--- src/rtl/spram_pkg.sv ---
// spram_pkg: shared constants and types for the single-port RAM responder.
//   - default geometry (AW/DW/DEPTH)
//   - write-collision mode encodings for the WR_MODE parameter
//   - controller state encoding
package spram_pkg;

  localparam int SPRAM_AW    = 5;
  localparam int SPRAM_DW    = 8;
  localparam int SPRAM_DEPTH = 32;

  // WR_MODE encodings: what the read port shows on a write access
  localparam int WRITE_FIRST = 0;  // new write data
  localparam int READ_FIRST  = 1;  // previous contents of the word
  localparam int NO_CHANGE   = 2;  // read port holds

  typedef enum logic {
    ST_INIT = 1'b0,  // post-reset zero-fill sweep
    ST_RUN  = 1'b1   // serving accesses
  } spram_state_e;

endpackage

--- src/rtl/spram_rd_pipe.sv ---
// spram_rd_pipe: RD_LAT-deep read-data/valid delay line.
//   clk, rst_n  : clock, async active-low reset (clears every stage)
//   in_ld       : stage-1 data register loads in_data (otherwise holds)
//   in_vld      : read-valid entering the pipe
//   in_data     : word from the array read or write-mode bypass
//   out_vld     : valid after RD_LAT cycles
//   out_data    : data after RD_LAT cycles
module spram_rd_pipe #(
  parameter int DW     = 8,
  parameter int RD_LAT = 1
) (
  input  logic          clk,
  input  logic          rst_n,
  input  logic          in_ld,
  input  logic          in_vld,
  input  logic [DW-1:0] in_data,
  output logic          out_vld,
  output logic [DW-1:0] out_data
);

  logic [RD_LAT:1]         vld_pipe;
  logic [RD_LAT:1][DW-1:0] data_pipe;

  // Only stage 1 has a hold condition. Later stages copy every cycle, so they
  // replay stage 1's held value and the output still holds between reads.
  always_ff @(posedge clk or negedge rst_n) begin
    if (!rst_n) begin
      vld_pipe  <= '0;
      data_pipe <= '0;
    end else begin
      vld_pipe[1] <= in_vld;
      if (in_ld) data_pipe[1] <= in_data;
      for (int i = 2; i <= RD_LAT; i++) begin
        vld_pipe[i]  <= vld_pipe[i-1];
        data_pipe[i] <= data_pipe[i-1];
      end
    end
  end

  assign out_vld  = vld_pipe[RD_LAT];
  assign out_data = data_pipe[RD_LAT];

endmodule

--- src/rtl/spram_rsp.sv ---
// spram_rsp: single-port RAM responder, behavioural stand-in for a vendor BRAM.
//   clk, rst_n     : clock, async active-low reset
//   ram_en         : access enable, sampled at posedge
//   ram_wr_H_rd_L  : 1 = write, 0 = read
//   ram_addr       : word address (AW bits)
//   ram_wr_data    : write data (DW bits)
//   ram_rd_data    : read data, RD_LAT cycles after the access; holds otherwise
//   rd_valid       : strobe aligned with data returned by a read
//   init_done      : high once the post-reset zero-fill has completed
//   addr_err       : strobe one cycle after an access with ram_addr >= DEPTH
//   wr_cnt, rd_cnt : saturating counts of accepted writes / reads
module spram_rsp
  import spram_pkg::*;
#(
  parameter int AW      = SPRAM_AW,
  parameter int DW      = SPRAM_DW,
  parameter int DEPTH   = SPRAM_DEPTH,
  parameter int RD_LAT  = 1,
  parameter int WR_MODE = WRITE_FIRST,
  parameter int CW      = 16
) (
  input  logic          clk,
  input  logic          rst_n,
  input  logic          ram_en,
  input  logic          ram_wr_H_rd_L,
  input  logic [AW-1:0] ram_addr,
  input  logic [DW-1:0] ram_wr_data,
  output logic [DW-1:0] ram_rd_data,
  output logic          rd_valid,
  output logic          init_done,
  output logic          addr_err,
  output logic [CW-1:0] wr_cnt,
  output logic [CW-1:0] rd_cnt
);

  logic [DW-1:0] mem [DEPTH];

  spram_state_e  state_q, state_d;
  logic [AW-1:0] ptr_q;

  logic          in_range, acc, wr_acc, rd_acc;
  logic [DW-1:0] mem_rd;
  logic          pipe_ld, pipe_vld;
  logic [DW-1:0] pipe_data;

  // One extra bit so DEPTH == 2^AW compares correctly.
  assign in_range = {1'b0, ram_addr} < (AW+1)'(DEPTH);
  assign acc      = (state_q == ST_RUN) && ram_en;
  assign wr_acc   = acc &&  ram_wr_H_rd_L;
  assign rd_acc   = acc && !ram_wr_H_rd_L;
  // Out-of-range addresses are masked below, never consumed.
  assign mem_rd   = mem[ram_addr];

  // ---------------- controller FSM ----------------
  always_ff @(posedge clk or negedge rst_n) begin
    if (!rst_n) begin
      state_q <= ST_INIT;
      ptr_q   <= '0;
    end else begin
      state_q <= state_d;
      if (state_q == ST_INIT) ptr_q <= ptr_q + 1'b1;
    end
  end

  always_comb begin
    state_d = state_q;
    case (state_q)
      ST_INIT: if (ptr_q == AW'(DEPTH-1)) state_d = ST_RUN;
      ST_RUN:  state_d = ST_RUN;
      default: state_d = ST_INIT;
    endcase
  end

  assign init_done = (state_q == ST_RUN);

  // ---------------- array ----------------
  // No reset on the array itself; the INIT sweep zeroes it after every reset.
  always_ff @(posedge clk) begin
    if (state_q == ST_INIT)       mem[ptr_q]    <= '0;
    else if (wr_acc && in_range)  mem[ram_addr] <= ram_wr_data;
  end

  // ---------------- read-port source ----------------
  // Reads always produce data (zero when out of range). Writes only feed the
  // read port in write-first / read-first modes, and never assert valid.
  always_comb begin
    pipe_ld   = 1'b0;
    pipe_vld  = 1'b0;
    pipe_data = '0;
    if (rd_acc) begin
      pipe_ld   = 1'b1;
      pipe_vld  = 1'b1;
      pipe_data = in_range ? mem_rd : '0;
    end else if (wr_acc && in_range) begin
      case (WR_MODE)
        WRITE_FIRST: begin pipe_ld = 1'b1; pipe_data = ram_wr_data; end
        READ_FIRST:  begin pipe_ld = 1'b1; pipe_data = mem_rd;      end
        default:     pipe_ld = 1'b0;
      endcase
    end
  end

  spram_rd_pipe #(.DW(DW), .RD_LAT(RD_LAT)) u_rd_pipe (
    .clk      (clk),
    .rst_n    (rst_n),
    .in_ld    (pipe_ld),
    .in_vld   (pipe_vld),
    .in_data  (pipe_data),
    .out_vld  (rd_valid),
    .out_data (ram_rd_data)
  );

  // ---------------- range error + counters ----------------
  always_ff @(posedge clk or negedge rst_n) begin
    if (!rst_n) begin
      addr_err <= 1'b0;
      wr_cnt   <= '0;
      rd_cnt   <= '0;
    end else begin
      addr_err <= acc && !in_range;
      if (wr_acc && (wr_cnt != '1)) wr_cnt <= wr_cnt + 1'b1;
      if (rd_acc && (rd_cnt != '1)) rd_cnt <= rd_cnt + 1'b1;
    end
  end

endmodule

--- config.mk ---
export PLATFORM = asap7
export DESIGN_NAME = spram_rsp
export DESIGN_NICKNAME = d
export VERILOG_FILES = /design/src/rtl/spram_pkg.sv /design/src/rtl/spram_rd_pipe.sv /design/src/rtl/spram_rsp.sv
export SDC_FILE = /design/constraint.sdc
export NUM_CORES = 1
export LEC_CHECK = 0
export BUFFER_PORTS_ARGS = -buffer_cell BUFx2_ASAP7_75t_R
export CAP_MARGIN = 20
export CORE_ASPECT_RATIO = 0.5
export CORE_MARGIN = 1
export CORE_UTILIZATION = 59
export CORNER = TC
export DETAILED_ROUTE_END_ITERATION = 6
export GPL_TIMING_DRIVEN = 0
export PLACE_DENSITY_LB_ADDON = 0.08
export SYNTH_ARGS = -nofsm -noshare
export SYNTH_HDL_FRONTEND = slang
export SYNTH_SLANG_ARGS = --single-unit
export TNS_END_PERCENT = 10
--- constraint.sdc ---
# times in ps, capacitances in fF
create_clock -name clk -period 400 [get_ports clk]
set_input_delay 20 -clock clk [delete_from_list [all_inputs] [get_ports clk]]
set_output_delay 20 -clock clk [all_outputs]
set_load 5 [all_outputs]
==> results.toml, run 1 <==
[status]
status = "finished clean"

[floorplan]
start_util_pct = 60.6
die_h_um = 15.6
die-area_um2 = 453
num_io_pins = 60
core_area_um2 = 358
row_count = 49
die_x_um = 29.1

[logic_synthesis]
yosys.area.top_type = "DFFHQNx1"
synthFlopType = "DFFHQNx1"
synth_xor_area_share_pct = 2.00
syn_area_um2 = 217
yosysMostFrequentCell = "DFFHQNx1"
ys_ff_latch = 303
synthTopCellsByArea = "DFFHQNx1, DFFASRHQNx1, NAND2x1"
synth_top_area_share_pct = 34.4
yosys_warnings = 1
synth-compound-area-share_pct = 22.8
yosys.area_share.adder_pct = 0
synthTopCellsByCount = "DFFHQNx1, NAND2x1, AO21x1"
syn_area_per_cell_um2 = 0.132
async_reset_ff_share_pct = 15.5
synthSimpleGateAreaFrac_pct = 23.1
synth_cell_types = 43
syn-instance-count = 1643
yosysSeqAreaShare_pct = 42.6
synth_comb_area_leader = "simple AND/OR/NAND/NOR gates"

[sta]
finalCriticalPeriod_ps = 386
rsz0062_at_grt = "no"
worst_pin_slew_ps = 214
hold_violations = 0
fin_ws_ps = 14.3
max-slew-margin-rel_pct = 33.2
post-route-period-util_pct = 96.4
fin_setup_tns_ps = 0
setup_viol = 0
max_freq_mhz = 2590
drv_slew = 0
holdWs_ps = 2.25
finClkSkew_ps = 11.2

[placed_design]
dp_cells = 1869
portBuffers = 57
dp_hpwl_mm = 4.00
dp_slack_ps = 32.7
gp_congestion = 0.648
placed_cell_area_um2 = 227

[drt]
drc_errors = 0
wl_m4_um = 963
routed_wl_mm = 5.56
vias_per_cell = 8.26
dr_wl_m3_mm = 2.49
ant_nets = 0
vias = 15900
dr.pass1.iters = 4
routedWlPerCell_um = 2.89
m2_length_mm = 1.97
drt-initial-drc-count = 407

[min_path]
hp-class = "in2async"

[clocking]
clock-sinks = 303
h-tree-depth = 1
cts_tree = "done"
cts_buffer_depth = 3
clk_pin_slew_ps = 25
cts-root-buf = "BUFx8"
cts_buffers = 16
clk_latency_ps = 90
post_cts_resized = 0

[cells_and_area]
drive_gt1_share_pct = 34.3
insertedDiodeCount = 0
fillers = 1825
stdcell_count = 1922
nets = 1807
final_area_um2 = 235
area_growth_pct = 8.44
fin_util_pct = 65.7

[power_and_ir_drop]
p_sw_share_pct = 27.7
clkPwrFrac_pct = 31.7
power_frac_seq_pct = 50.0
vdd_drop_max_mv = 7.55
p_per_area_nw_per_um2 = 8530
leakage_nw = 224
p_int_mw = 1.45
p_total_mw = 2.01
p_sw_mw = 0.555
combPwrFrac_pct = 18.2

[global_route]
first_global_vias = 13700
grt-ovfl-total = 0
grt_pass1_wl_mm = 8.08
track_usage_pct = 14.4
grt_start_max_net_pins = 47

[setup_path]
crit_end = "mem[10][6]"
crit_path_max_fanout = 10
crit_top_cell = "BUFx3"
r2r_slack_ps = 14
worstSetupPathType = "reg2reg"
endpoint_kind = "flip-flop"
critPathSlowestCell = "DFFASRHQNx1"
max_stage_delay_ps = 90
rr_worst_depth = 9
r2r_start = "init_done"
critPathLaunchType = "flip-flop"
regToRegEndpoint = "mem[10][6]"
worst_ep_arrival_time_ps = 457
startpoint = "init_done"
path_cells = "INVx3 -> AND4x2 -> AOI21x1 -> BUFx3 -> OR4x1 -> BUFx3 -> BUFx6f -> NAND2x1 -> OA21x2"
crit_required_ps = 472

[run]
cap_violations = 0
## worst min path at each step
stage | to | from | depth (start not counted) | slack (ps)
after global routing | mem[3][6] | ram_wr_data[6] | 4 | 2
after floorplan | init_done | rst_n | 0 | -1
after global placement | wr_cnt[15] | wr_cnt[15] | 1 | 59
final | u_rd_pipe.out_data[5] | rst_n | 6 | 2
after detailed placement | wr_cnt[15] | wr_cnt[15] | 1 | 59
after CTS | mem[3][0] | ram_wr_data[0] | 4 | 0.5
## registers in the layout, indices dropped and copies added (netlist names)
signal / count
init_done: 1
mem: 256
ptr_q: 5
rd_cnt: 16
u_rd_pipe.out_data: 8
u_rd_pipe.out_vld: 1
wr_cnt: 16
## cells by family (layout without fill, tap and decap cells)
family          after synthesis  count (layout)
simple gates                558             558
compound gates              477             477
flops                       303             303
buf+inv                     276             386
xor+xnor                     27              27
other cells                   2              48
## power groups by stage
stage | registers, mW | clock network [mW] | logic [mW]
final | 1.00 | 0.636 | 0.366
after global routing | 1.01 | 0.656 | 0.378
after CTS | 1.01 | 0.634 | 0.362
after detailed placement | 1.04 | 0 | 0.357
after global placement | 1.03 | 0 | 0.353
after floorplan | 1.03 | 0 | 0.285
## critical path: cells and delay by family, from the launching register on
family | cells | cell delay (ps)
buf+inv | 4 | 125
simple gates | 3 | 98
flops | 1 | 90
compound gates | 2 | 44
## final cells by class
class / instances / area, um2 / area share, %
clock buffer: 25 / 6.17 / 2.62
clock inverter: 2 / 0.481 / 0.205
buffer: 154 / 15.0 / 6.40
tap: 123 / 3.59 / 1.53
sequential: 303 / 92.5 / 39.3
timing repair buffer: 83 / 6.05 / 2.57
multi-input combinational: 1062 / 104 / 44.2
tie: 48 / 2.10 / 0.893
inverter: 122 / 5.41 / 2.30
## cell usage in the layout (no fill, tap or decap), types with 3 or more instances in the layout
cell type	instances
BUFx10	3
NOR2x1	137
OR5x1	6
AO22x1	10
AOI21x1	5
OA211x2	84
BUFx4f	12
OR3x1	52
BUFx16f	14
OR2x2	15
INVx1	119
DFFASRHQNx1	47
OR4x1	30
OAI21x1	10
BUFx12f	4
XOR2x2	6
OA21x2	138
AOI211x1	4
AO32x1	5
BUFx6f	29
XNOR2x2	21
INVx3	3
OA31x2	4
DFFHQNx1	256
TIEHIx1	47
BUFx8	3
AOI22x1	15
BUFx2	158
AND3x1	16
AO21x1	195
AO21x2	3
BUFx3	38
AND4x1	22
NAND2x1	202
AND2x2	69
## routing by layer
metal / vias to the layer above / GRT usage (%) / part of all wire [%]
M1: 5720 / - / -
M2: 8553 / 35.0 / 35
M3: 1456 / 26.9 / 45
M4: 138 / 6.32 / 17
M5: 6 / 2.15 / 2.3
M6: 0 / 0 / 0.20
M7: - / 0 / 0
## timing repair
item | 4_1_cts | 5_1_grt
endpoints found under the setup margin | 0 | 0
hold endpoints to repair | 72 | 7
hold buffers | 21 | 5
setup buffers | 0 | 0
No activity file was read; power rests on OpenSTA's default activity.
==> inputs of run 2 (changes only) <==
- CELL_PAD_IN_SITES_DETAIL_PLACEMENT: unset -> 1
- CELL_PAD_IN_SITES_GLOBAL_PLACEMENT: unset -> 2
- CORE_UTILIZATION: 59 -> 42
==> run 2 against run 1 <==
Global-route usage is 2.0 points lower. Clock-buffer cell count is 3 higher. Clock skew is 3.4 ps lower. Largest power group unchanged.
==> results.toml, run 2 (same netlist as run 1, synthesis figures left out) <==
[cells_and_area]
area_growth_pct = 8.55
nets = 1803
regMostFlops = "mem"
insertedDiodeCount = 0
mostFrequentLayoutCells = "DFFHQNx1, NAND2x1, AO21x1"
largest_reg_flops = 256
layout_commonest_cell = "DFFHQNx1"
reg_top3 = "mem x256, rd_cnt x16, wr_cnt x16"
drive_gt1_share_pct = 34.2

[clocking]
h-tree-depth = 1
clock-sinks = 303
cts_tree = "done"
cts_setup_buffers = 0
cts-root-buf = "BUFx8"
clk_pin_slew_ps = 18
cts_buffers = 17
clk_latency_ps = 87
cts_buffer_depth = 3

[run]
cap_violations = 0

[setup_path]
critPathLaunchType = "flip-flop"
crit_required_ps = 471
path_depth = 9
crit_path_max_fanout = 10
rr_worst_depth = 9
worst_ep_arrival_time_ps = 458
critPathSlowestCell = "DFFASRHQNx1"
crit_family = "buffers and inverters"
r2r_slack_ps = 13
worstSetupPathType = "reg2reg"
path_cells = "INVx3 -> AND4x2 -> AOI21x1 -> BUFx3 -> OR4x1 -> BUFx3 -> BUFx6f -> NAND2x1 -> OA21x2"
endpoint_kind = "flip-flop"
max_stage_delay_ps = 89
crit_top_cell = "BUFx3"
path_buf_inv = 4

[placed_design]
dp_hpwl_mm = 4.78
portBuffers = 57
gp_congestion = 0.660

[floorplan]
die_x_um = 34.1
core_area_um2 = 511
start_util_pct = 42.4
die-area_um2 = 617
die_h_um = 18.1
num_io_pins = 60
row_count = 59

[sta]
drv_slew = 0
post-route-period-util_pct = 96.8
max-slew-margin-rel_pct = 55.9
holdWs_ps = 8.02
finalCriticalPeriod_ps = 387
rsz0062_at_grt = "no"
setup_viol = 0
worst_pin_slew_ps = 141
max_freq_mhz = 2580
fin_setup_tns_ps = 0
hold_violations = 0
finClkSkew_ps = 7.81

[drt]
vias = 15800
dr_wl_m3_mm = 2.98
routed_wl_mm = 6.43
wl_m4_um = 648
dr.pass1.iters = 4
drt-initial-drc-count = 353
routedWlPerCell_um = 3.31
drc_errors = 0
vias_per_cell = 8.11
ant_nets = 0
m2_length_mm = 2.71

[global_route]
first_global_vias = 14300
grt_pass1_wl_mm = 9.06
track_usage_pct = 12.3
grt-ovfl-total = 0
grt_start_max_net_pins = 29

[power_and_ir_drop]
vdd_drop_max_mv = 4.21
p_per_area_nw_per_um2 = 8600
leakage_nw = 224

[min_path]
min_path_cells = 4
hp-class = "in2reg"

[status]
status = "finished clean"
[run 2: changes by cell type in the layout (fill, tap and decap cells not counted), sizes merged]
cell     delta
CKINVDC     -1
INV         -1
BUF         -2
[run 2: worst reg2reg max path, delay by kind of cell (launching register included)]
family | cells | stage delay (ps)
compound gates | 2 | 45
buf+inv | 4 | 133
flops | 1 | 89
simple gates | 3 | 105
[run 2: metal layers]
layer | up-vias | track usage [%] | part of all wire, %
M1 | 5712 | - | -
M2 | 9100 | 30.3 | 42
M3 | 853 | 24.6 | 46
M4 | 95 | 4.05 | 10
M5 | 2 | 1.17 | 1.5
M6 | 0 | 0 | 0
M7 | - | 0 | 0
[run 2: final timing paths]
path | startpoint | to
worst max-delay path | init_done | mem[8][6]
worst min-delay path | ram_wr_data[4] | mem[3][4]
worst max register to register | init_done | mem[8][6]
worst min register to register | rd_cnt[15] | rd_cnt[15]
max in group asynchronous | rst_n | wr_cnt[0]
min in group asynchronous | rst_n | wr_cnt[2]
[run 2: what timing repair did]
item / 4_1_cts / 5_1_grt
hold endpoints to repair: 72 / 1
resized for setup: 0 / 0
setup endpoints to repair: 0 / 0
hold buffers: 20 / 1
[run 2: metrics by stage]
stage               instances  instance area (um2)  utilization (%)  power [mW]  worst slack [ps]
floorplan                1689                  219                -        1.31              68.1
global placement         1894                  227             44.5        1.40              29.5
detailed placement       1894                  227             44.5        1.40              25.0
CTS                      1942                  235             46.0        2.03              23.9
global route             1943                  235             46.1        2.07              10.2
finish                   1943                  235             46.1        2.02              13.0
[run 2: report_power, final]
part           internal, mW  leakage [nW]  switching [mW]
Combinational         0.171           149           0.199
Clock                 0.336          9.87           0.311
Sequential            0.958          65.0          0.0480
Total                  1.47           224           0.558
[run 2: final cells by class]
class	count	area, um2
fillers	3256	276
multi-input cells	1062	104
flip-flops and latches	303	92.5
plain buffers	154	15.0
clock buffers	28	6.52
repair buffers	78	5.69
inverters	122	5.41
well taps	148	4.32
tie cells	48	2.10
==> inputs of run 3 (changes only) <==
==> constraint.sdc (replaced) <==
# times in ps, capacitances in fF
create_clock -name clk -period 400 [get_ports clk]
set_input_delay 40 -clock clk [delete_from_list [all_inputs] [get_ports clk]]
set_output_delay 40 -clock clk [all_outputs]
set_load 5 [all_outputs]
==> run 3 against run 2 <==
Cell count fell by 0.82%. Utilization decreased by 0.23 points. Sequential power barely moved. Non-clock buffer count shrank 16. Critical endpoint is now mem[10][5]. Largest cell class unchanged. Largest power group unchanged.
==> results.toml, run 3 (same netlist as run 1, synthesis figures left out) <==
[status]
status = "finished clean"

[cells_and_area]
largest_reg_flops = 256
mostFrequentLayoutCells = "DFFHQNx1, NAND2x1, AO21x1"
insertedDiodeCount = 0
layout_commonest_cell = "DFFHQNx1"
reg_top3 = "mem x256, rd_cnt x16, wr_cnt x16"
final_area_um2 = 234
drive_gt1_share_pct = 33.6
area_growth_pct = 8.01
nets = 1787
regMostFlops = "mem"

[sta]
drv_slew = 0
finalCriticalPeriod_ps = 385
setup_viol = 0
max_freq_mhz = 2600
worst_pin_slew_ps = 237
fin_ws_ps = 14.7
hold_violations = 0
rsz0062_at_grt = "no"
fin_setup_tns_ps = 0
finClkSkew_ps = 7.21
max-slew-margin-rel_pct = 26.1
post-route-period-util_pct = 96.3

[global_route]
grt-ovfl-total = 0
grt_pass1_wl_mm = 9.02
track_usage_pct = 12.3
first_global_vias = 14200
grt_start_max_net_pins = 48

[placed_design]
dp_slack_ps = 25.0
placed_cell_area_um2 = 227
dp_hpwl_mm = 4.78
gp_congestion = 0.660
portBuffers = 57

[drt]
ant_nets = 0
vias_per_cell = 8.15
dr.pass1.iters = 4
drt-initial-drc-count = 365
routed_wl_mm = 6.40
drc_errors = 0
vias = 15700
routedWlPerCell_um = 3.32

[floorplan]
core_area_um2 = 511
die_h_um = 18.1
die-area_um2 = 617
num_io_pins = 60
die_x_um = 34.1
start_util_pct = 42.4
row_count = 59

[power_and_ir_drop]
leakage_nw = 222
p_int_mw = 1.46
p_sw_share_pct = 27.6
clkPwrFrac_pct = 32.0
vdd_drop_max_mv = 4.20
power_frac_seq_pct = 49.8
combPwrFrac_pct = 18.2
p_sw_mw = 0.557
p_per_area_nw_per_um2 = 8630

[clocking]
clock-sinks = 303
cts_buffers = 17
cts_buffer_depth = 3
clk_latency_ps = 87
h-tree-depth = 1
clk_pin_slew_ps = 23
cts_tree = "done"
cts-root-buf = "BUFx8"

[setup_path]
crit_required_ps = 471
worst_ep_arrival_time_ps = 457
critPathLaunchType = "flip-flop"
worstSetupPathType = "reg2reg"
crit_path_max_fanout = 10
endpoint_kind = "flip-flop"

[run]
cap_violations = 0

[min_path]
hp-class = "in2reg"
run 3: cell types whose count changed in the layout (fill, tap and decap cells not counted):
cell	delta
BUFx2	-16
run 3: metrics by stage:
| stage | cells | hold slack, ps | power, mW | util [%] |
|---|---|---|---|---|
| 2_1_floorplan | 1689 | 18.8 | 1.31 | - |
| 6_report | 1927 | 5.60 | 2.02 | 45.8 |
| 3_3_place_gp | 1894 | 59.0 | 1.40 | 44.5 |
| 4_1_cts | 1927 | 2.51 | 2.03 | 45.8 |
| 5_1_grt | 1927 | 1.71 | 2.07 | 45.8 |
| 3_5_place_dp | 1894 | 59.0 | 1.40 | 44.5 |
run 3: final cells by class:
cell class,count,area [um2]
tap,148,4.32
sequential,303,92.5
tie,48,2.10
multi-input combinational,1062,104
inverter,122,5.41
buffer,154,15.0
timing repair buffer,62,4.52
clock buffer,28,6.52
fill,3248,277
run 3: path summary, 6_finish.rpt:
path | startpoint | to | cells after the start | slack [ps]
hold reg to reg | rd_cnt[15] | rd_cnt[15] | 1 | 58
setup / recovery | init_done | mem[10][5] | 9 | 15
min in group asynchronous | rst_n | ptr_q[3] | 2 | 7
max in group asynchronous | rst_n | rd_cnt[7] | 2 | 332
setup reg to reg | init_done | mem[10][5] | 9 | 15
hold / removal | ram_wr_data[6] | u_rd_pipe.out_data[6] | 3 | 6
run 3: routing by layer:
layer / up-vias / GRT usage, % / routed length [um]
M1: 5680 / - / -
M2: 9028 / 30.1 / 2700
M3: 894 / 24.5 / 2960
M4: 100 / 4.05 / 634
M5: 4 / 1.13 / 93
M6: 0 / 0 / 6
M7: - / 0 / 0
run 3: power groups by stage:
stage | Sequential, mW | Clock (mW) | Combinational [mW]
finish | 1.01 | 0.647 | 0.368
CTS | 1.01 | 0.653 | 0.367
global route | 1.01 | 0.678 | 0.381
floorplan | 1.03 | 0 | 0.285
detailed placement | 1.04 | 0 | 0.365
global placement | 1.03 | 0 | 0.362
run 3: repair_timing:
item | 4_1_cts | 5_1_grt
resized for setup | 0 | 0
hold endpoints to repair | 22 | 0
setup buffers | 0 | 0
hold buffers | 5 | 0
run 3: worst max-delay path, cell delays in order, from the launching register on:
cell	delay, ps
DFFASRHQNx1	88
INVx3	31
AND4x2	42
AOI21x1	22
BUFx3	38
OR4x1	46
BUFx3	31
BUFx6f	27
NAND2x1	12
OA21x2	23
